$ cat src/rtl/shared_pkg.sv
// shared_pkg: common types and constants for the FIFO read side
package shared_pkg;
    localparam int FIFO_WIDTH = 16;
    typedef enum logic [1:0] {IDLE, RUN, STOPPING} reader_state_e;
endpackage

$ cat src/rtl/reader_skid_buf.sv
// reader_skid_buf: 2-entry in-order buffer between the FIFO read port and the output stream
module reader_skid_buf
    import shared_pkg::*;
#(
    parameter int DATA_WIDTH = FIFO_WIDTH
) (
    input  logic                  clk,
    input  logic                  rst,
    input  logic                  push,
    input  logic                  pop,
    input  logic [DATA_WIDTH-1:0] din,
    output logic [1:0]            count,
    output logic [DATA_WIDTH-1:0] dout
);
    logic [DATA_WIDTH-1:0] d0, d1;
    assign dout = d0;
    // d0 is always the oldest word; d1 only holds the second word when two are queued
    always_ff @(posedge clk or posedge rst) begin
        if (rst) begin
            count <= 2'd0;
            d0    <= '0;
            d1    <= '0;
        end else begin
            count <= count + {1'b0, push} - {1'b0, pop};
            if (pop)
                d0 <= (push && count == 2'd1) ? din : d1;
            else if (push && count == 2'd0)
                d0 <= din;
            if (push && count == (pop ? 2'd2 : 2'd1))
                d1 <= din;
        end
    end
endmodule

$ cat src/rtl/fifo_reader.sv
// fifo_reader: credit-based FIFO consumer presenting words on a valid/ready stream with statistics
module fifo_reader
    import shared_pkg::*;
#(
    parameter int DATA_WIDTH = FIFO_WIDTH,
    parameter int CNT_WIDTH  = 16
) (
    input  logic                  clk,
    input  logic                  rst,
    input  logic                  en,
    input  logic                  fifo_empty,
    input  logic                  fifo_underflow,
    input  logic [DATA_WIDTH-1:0] fifo_data_out,
    output logic                  fifo_rd_en,
    output logic                  m_valid,
    input  logic                  m_ready,
    output logic [DATA_WIDTH-1:0] m_data,
    output logic                  busy,
    output logic [CNT_WIDTH-1:0]  words_read,
    output logic [CNT_WIDTH-1:0]  underflow_cnt,
    output logic                  err
);
    reader_state_e state;
    logic          inflight;
    logic          pop;
    logic [1:0]    buf_count;
    logic [2:0]    credit;

    assign m_valid    = buf_count != 2'd0;
    assign pop        = m_valid && m_ready;
    assign credit     = {1'b0, buf_count} + {2'b0, inflight} - {2'b0, pop};
    assign fifo_rd_en = (state == RUN) && !fifo_empty && (credit < 3'd2);

    reader_skid_buf #(.DATA_WIDTH(DATA_WIDTH)) u_buf (
        .clk   (clk),
        .rst   (rst),
        .push  (inflight),
        .pop   (pop),
        .din   (fifo_data_out),
        .count (buf_count),
        .dout  (m_data)
    );

    // Run/stop control; en always wins, a stop only completes once nothing is buffered or in flight
    always_ff @(posedge clk or posedge rst) begin
        if (rst) begin
            state <= IDLE;
            busy  <= 1'b0;
        end else if (en) begin
            state <= RUN;
            busy  <= 1'b1;
        end else if (state == RUN) begin
            state <= STOPPING;
            busy  <= 1'b1;
        end else if (state == STOPPING && !inflight && buf_count == 2'd0) begin
            state <= IDLE;
            busy  <= 1'b0;
        end
    end

    // A read issued this cycle returns data on the FIFO port next cycle
    always_ff @(posedge clk or posedge rst) begin
        if (rst) inflight <= 1'b0;
        else     inflight <= fifo_rd_en;
    end

    // Saturating delivery/underflow statistics and sticky underflow error
    always_ff @(posedge clk or posedge rst) begin
        if (rst) begin
            words_read    <= '0;
            underflow_cnt <= '0;
            err           <= 1'b0;
        end else begin
            words_read    <= words_read + CNT_WIDTH'(pop && !(&words_read));
            underflow_cnt <= underflow_cnt + CNT_WIDTH'(fifo_underflow && !(&underflow_cnt));
            err           <= err | fifo_underflow;
        end
    end
endmodule
$ cat config.mk
export PLATFORM = ihp-sg13g2
export DESIGN_NAME = fifo_reader
export DESIGN_NICKNAME = d
export VERILOG_FILES = /design/src/rtl/shared_pkg.sv /design/src/rtl/reader_skid_buf.sv /design/src/rtl/fifo_reader.sv
export SDC_FILE = /design/constraint.sdc
export NUM_CORES = 1
export LEC_CHECK = 0
export CORE_MARGIN = 24
export CORE_UTILIZATION = 50
export DETAILED_ROUTE_END_ITERATION = 10
export DONT_BUFFER_PORTS = 1
export PLACE_DENSITY = 0.68
export SYNTH_ARGS = -nofsm -noshare
export SYNTH_HDL_FRONTEND = slang
export SYNTH_SLANG_ARGS = --single-unit
$ cat constraint.sdc
create_clock -name clk -period 4.5 [get_ports clk]
set_input_delay 0.675 -clock clk [delete_from_list [all_inputs] [get_ports clk]]
set_output_delay 0.675 -clock clk [all_outputs]
set_load 0.01 [all_outputs]
==> out/qor.yml, run 1 <==
pwr:
  p_seq_share_pct: 65.8
  switchingPower_uw: 398
  internal-power_uw: 1530
  p_leak_uw: 0.357
  combPwrFrac_pct: 11.2
  power_density_nw_per_um2: 302
  peakVddDrop_mv: 2.44
  swShare_pct: 20.6
  clock_power_share_pct: 23.1
route:
  wl_per_cell_um: 32.5
  via_per_inst: 6.84
  drc: 0
  ant_nets: 0
  drtIter0Drc: 119
  vias: 2108
  drt-pass1-iter-count: 4
  wl_um: 10000
timing:
  fin_crit_ps: 1850
  skew_ps: 4.02
  fmax_ghz: 0.541
  hold_violations: 0
  tightest_slew_ps: 326
  worst_hold_slack_ps: 316
  setup_slack_ps: 2650
  fin_crit_sh_pct: 41.0
  drv_fanout: 1
  rsz0062_at_grt: "false"
  setup_viol: 0
  slew-limit-headroom_pct: 87.0
  fin_tns_setup_ps: 0
  slew_viol_final: 0
clock_network:
  clk_pin_slew_ps: 30
  numCtsBuffers: 17
  cts_tree: "done"
  cts_buffer_depth: 2
  cts_resized: 0
  clock-root-buffer: "buf_4"
  cts_setup_buffers: 0
  hold_buffers: 0
  cts_sinks: 71
  clk_latency_ps: 330
  cts_max_level: 4
worst_setup_path:
  cp_max_fo: 5
  cp.required_ps: 3830
  setup.worst_path.start_class: "input port"
  criticalPathCategory: "input port to primary output"
  worst_ep_arrival_time_ps: 1170
  worstSetupEndpointType: "primary output"
synthesis:
  synth.avg_cell_area_um2: 21.7
  yosysSeqAreaShare_pct: 59.0
  synth.distinct_cells: 29
  syn_nets: 294
  ys_ff_latch: 71
  synthesis.area_um2: 5900
  ys_warn_count: 1
  synth_cells: 272
floorplan:
  dieArea_um2: 24500
  taps: 0
  rows: 28
  die_w_um: 157
  ios: 74
  fp.dieH_um: 157
  core_um2: 11500
  start_util_pct: 51.4
grt:
  gr-max-usage-layer: "Metal2"
  metal3_usage_pct: 9.74
  grt_pass1_vias: 2209
  grt_pass1_wl_um: 15800
  antenna_found_initial: 0
  grt.overflow.total: 0
  globalRoutemetal2Util_pct: 14.5
  track_usage_pct: 5.93
  grt_util_metal4_pct: 0
  grt_start_max_net_pins: 17
run:
  cap_violations: 0
placed_design:
  dp_hpwl_um: 7770
  dp_slack_ps: 2650
  place_congestion: 0.499
  portBuffers: 0
  dp.cells: 282
hold_path:
  hold_path_class: "flop to flop"
cells_and_area:
  layout.nets: 323
  areaGrowthSynthToFinish_pct: 8.27
  antenna_cells: 0
  drive_gt1_share_pct: 7.47
  instances_no_fill: 308
status:
  outcome: "finished with violations"
  violations: "max-fanout violations"
-- cells in the final DEF, fill, tap and decap left out --
master and count:
xor2_1 5, mux2_1 52, and2_1 9, buf_1 18, buf_4 1, xnor2_1 5, nor4_1 4, nand2_2 1
inv_1 24, dfrbpq_1 71, o21ai_1 9, nand3b_1 3, and3_1 4, nor3_1 3, a21oi_1 22, nor3_2 2
nand2b_1 2, nand4_1 12, and4_1 6, nor2b_1 3, or3_2 1, nor4_2 2, a22oi_1 1, nor2_1 9
nand2_1 7, or2_1 5, or3_1 1, nand3_1 9, a21o_1 1, buf_8 16
-- registers in the layout, summed over array words and instances, names as in the netlist --
| register | count |
|---|---|
| inflight | 1 |
| busy | 1 |
| u_buf.count | 2 |
| state | 2 |
| u_buf.d1 | 16 |
| err | 1 |
| words_read | 16 |
| u_buf.dout | 16 |
| underflow_cnt | 16 |
-- metrics by stage --
stage | util [%] | total power, uW | area (um2)
after global routing | 55.6 | 2030 | 6390
final | 55.6 | 1930 | 6390
after CTS | 55.6 | 1960 | 6390
after global placement | 51.8 | 1500 | 5950
after floorplan | - | 1430 | 5900
after detailed placement | 51.8 | 1510 | 5950
-- per-layer routing --
metal   vias up  wire [um]
Metal4        2         43
Metal2      980       5210
Metal5        -          7
Metal3       23       4740
Metal1     1103          -
-- power groups by stage --
| stage | clock, uW | sequential [uW] | combinational [uW] |
|---|---|---|---|
| detailed placement | 0 | 1290 | 216 |
| floorplan | 0 | 1240 | 191 |
| finish | 446 | 1270 | 216 |
| CTS | 454 | 1280 | 218 |
| global route | 483 | 1300 | 242 |
| global placement | 0 | 1290 | 209 |
-- path summary, 6_finish.rpt --
path                            depth (start not counted)  slack [ps]   startpoint            end
worst max-delay path                                    4        2650      m_ready     fifo_rd_en
worst max register to register                          6        2950     inflight  u_buf.dout[5]
worst min register to register                          1         320  u_buf.d1[4]    u_buf.d1[4]
worst min-delay path                                    1         320  u_buf.d1[4]    u_buf.d1[4]
min in group asynchronous                               1         580          rst  u_buf.dout[4]
max in group asynchronous                               4        3260          rst  u_buf.dout[9]
-- layout make-up --
class	instances	area, um2
Inverter	15	81.6
Fill cell	593	5090
Sequential cell	71	3480
Timing Repair Buffer	18	131
Multi-Input combinational cell	178	2260
Clock inverter	9	49.0
Clock buffer	17	392
-- kinds of logic after synthesis --
group	after synthesis	synth area share, %
AO/OA/AOI/OAI	33	5.17
XOR/XNOR	10	2.46
buffers and inverters	23	2.80
flip-flops	71	59.0
multiplexers	52	16.0
AND/OR/NAND/NOR	83	14.6
-- synth_stat cells (all sizes together) --
cell type,count,share of area [%]
nor2,9,1.1
nand2,8,1.0
o21ai,9,1.4
or3,2,0.46
and3,4,0.86
a22oi,1,0.18
or2,5,0.77
a21oi,22,3.4
nor3,5,1.0
nand2b,2,0.31
xnor2,5,1.2
and2,9,1.4
xor2,5,1.2
buf,8,1.4
nand3,9,1.4
nor2b,3,0.46
inv,15,1.4
nor4,6,1.5
and4,6,1.5
a21o,1,0.22
nand3b,3,0.65
mux2,52,16
nand4,12,2.2
dfrbpq,71,59
-- worst max-delay path, stage by stage --
cell     delay [ps]
inv_1            40
o21ai_1          90
a21oi_1          90
nor4_1          270
No activity file was read; power rests on OpenSTA's default activity.
==> run 2, diff against run 1 <==
==> constraint.sdc (replaced) <==
create_clock -name clk -period 1.71 [get_ports clk]
set_input_delay 0.2565 -clock clk [delete_from_list [all_inputs] [get_ports clk]]
set_output_delay 0.2565 -clock clk [all_outputs]
set_load 0.01 [all_outputs]
==> run 2 against run 1 <==
  * The flow still finishes with violations (max-fanout violations)
  * Clock skew shrank 1.3 ps
  * Highest routed layer is now Metal4
  * Total power rose to 2.6 times the previous value
  * Die area unchanged
  * Cell count is 1.9% higher
  * Sequential cell count unchanged
  * Wire length is 4.2% higher
  * Global-route usage barely moved
  * Sequential power rose to 2.6 times the previous value
  * Largest power group unchanged
  * Hold slack lost 280 ps
  * First-iteration DRC count up 1.7%
  * Via count is 3.3% higher
  * Count of clock-buffer cells in the layout is the same
==> out/qor.yml, run 2 (synthesized netlist as in run 1, its figures left out) <==
worst_setup_path:
  worstSetupEndpointType: "primary output"
  cp_max_fo: 8
  criticalPathCategory: "flop to primary output"
  cp_slowest_cell: "nor4_1"
  worst_ep_arrival_time_ps: 1100
  cp.required_ps: 1450
  r2r_slack_ps: 420
  slowest_delay_ps: 310
  setup.worst_path.start_class: "flop"
  path_cells: "o21ai_1 > a21oi_1 > nor4_1"
pwr:
  p_leak_uw: 0.354
  combPwrFrac_pct: 11.4
  power_density_nw_per_um2: 791
  clock_power_share_pct: 23.0
  p_seq_share_pct: 65.6
  internal-power_uw: 4040
  swShare_pct: 20.8
  switchingPower_uw: 1060
  peakVddDrop_mv: 5.67
route:
  ant_nets: 0
  vias: 2178
  via_per_inst: 6.94
  drc: 0
  drtIter0Drc: 121
  wl_um: 10400
  wl_per_cell_um: 33.2
  drt-pass1-iter-count: 4
floorplan:
  start_util_pct: 51.4
  taps: 0
  rows: 28
  core_um2: 11500
  die_w_um: 157
  fp.dieH_um: 157
  ios: 74
  dieArea_um2: 24500
timing:
  slew_viol_final: 0
  slew-limit-headroom_pct: 85.5
  setup_viol: 0
  drv_fanout: 1
  skew_ps: 2.74
  fin_tns_setup_ps: 0
  rsz0062_at_grt: "false"
  hold_violations: 0
  fin_crit_ps: 1360
  tightest_slew_ps: 363
  fmax_ghz: 0.736
  fin_crit_sh_pct: 79.4
clock_network:
  cts_tree: "done"
  cts_resized: 0
  clk_latency_ps: 330
  cts_buffer_depth: 2
  cts_sinks: 71
  numCtsBuffers: 17
  clk_pin_slew_ps: 30
  cts_max_level: 4
  clock-root-buffer: "buf_4"
status:
  outcome: "finished with violations"
  violations: "max-fanout violations"
placed_design:
  placed_area_um2: 5970
  place_congestion: 0.495
  portBuffers: 0
  dp_hpwl_um: 7860
cells_and_area:
  multiInputGateArea_um2: 2260
  final_cell_mix: "71 x dfrbpq_1, 52 x mux2_1, 24 x inv_1"
  drive_gt1_share_pct: 7.64
  antenna_cells: 0
  fill_cells: 590
  register_area_um2: 3480
  final_common_cell: "dfrbpq_1"
  layout.nets: 329
  fin_area_um2: 6460
  fin_util_pct: 56.3
  areaGrowthSynthToFinish_pct: 9.50
grt:
  grt.overflow.total: 0
  grt_pass1_vias: 2190
  antenna_found_initial: 0
  grt_start_max_net_pins: 17
  grt_pass1_wl_um: 15600
  track_usage_pct: 5.91
hold_path:
  hold_path_class: "input port to flop"
run:
  cap_violations: 0
## run 2: cell count changes in the layout (fill, tap and decap cells not counted)
| cell | delta |
|---|---|
| buf_1 | +2 |
| buf_2 | +1 |
| dlygate4sd3_1 | +3 |
## run 2: power groups by stage
stage / clock (uW) / sequential, uW / combinational (uW)
6_report: 1170 / 3350 / 581
5_1_grt: 1280 / 3430 / 651
4_1_cts: 1200 / 3380 / 585
3_5_place_dp: 0 / 3400 / 572
3_3_place_gp: 0 / 3390 / 552
2_1_floorplan: 0 / 3250 / 504
## run 2: through the flow
| stage | setup WS (ps) | hold slack, ps | instances | power (uW) |
|---|---|---|---|---|
| final | 352 | 35.7 | 314 | 5110 |
| after detailed placement | 407 | 310 | 285 | 3980 |
| after CTS | 362 | 5.60 | 312 | 5170 |
| after global routing | 230 | 10.8 | 314 | 5360 |
| after global placement | 453 | 309 | 285 | 3940 |
| after floorplan | 7.90 | 297 | 272 | 3750 |
## run 2: critical path: cells and delay by family (launching register included)
| family | cells | cell delay, ps |
|---|---|---|
| DFF | 1 | 240 |
| AOI/OAI and AO/OA | 2 | 220 |
| and+or+nand+nor | 1 | 310 |
## run 2: worst paths after layout
path	from	end	depth (start not counted)
worst max-delay path	inflight	fifo_rd_en	3
worst min-delay path	fifo_underflow	err	1
worst max register to register	inflight	u_buf.dout[1]	5
worst min register to register	u_buf.d1[3]	u_buf.d1[3]	1
max in group asynchronous	rst	u_buf.d1[0]	3
min in group asynchronous	rst	u_buf.dout[4]	1
## run 2: metal layers
metal	wire (um)	vias to the layer above	GRT usage, %
Metal1	-	1106	-
Metal2	5610	1032	14.8
Metal3	4630	40	9.42
Metal5	0	-	0
Metal4	175	0	0
## run 2: layout make-up
class / count / area share (%)
inverter: 15 / 1.26
clock buffer: 17 / 6.07
timing repair buffer: 24 / 3.15
sequential: 71 / 53.8
multi-input combinational: 178 / 34.9
clock inverter: 9 / 0.758
## run 2: what timing repair did
action / CTS / global route
hold buffers: 1 / 2
setup buffers: 0 / 0
hold endpoints to repair: 1 / 3
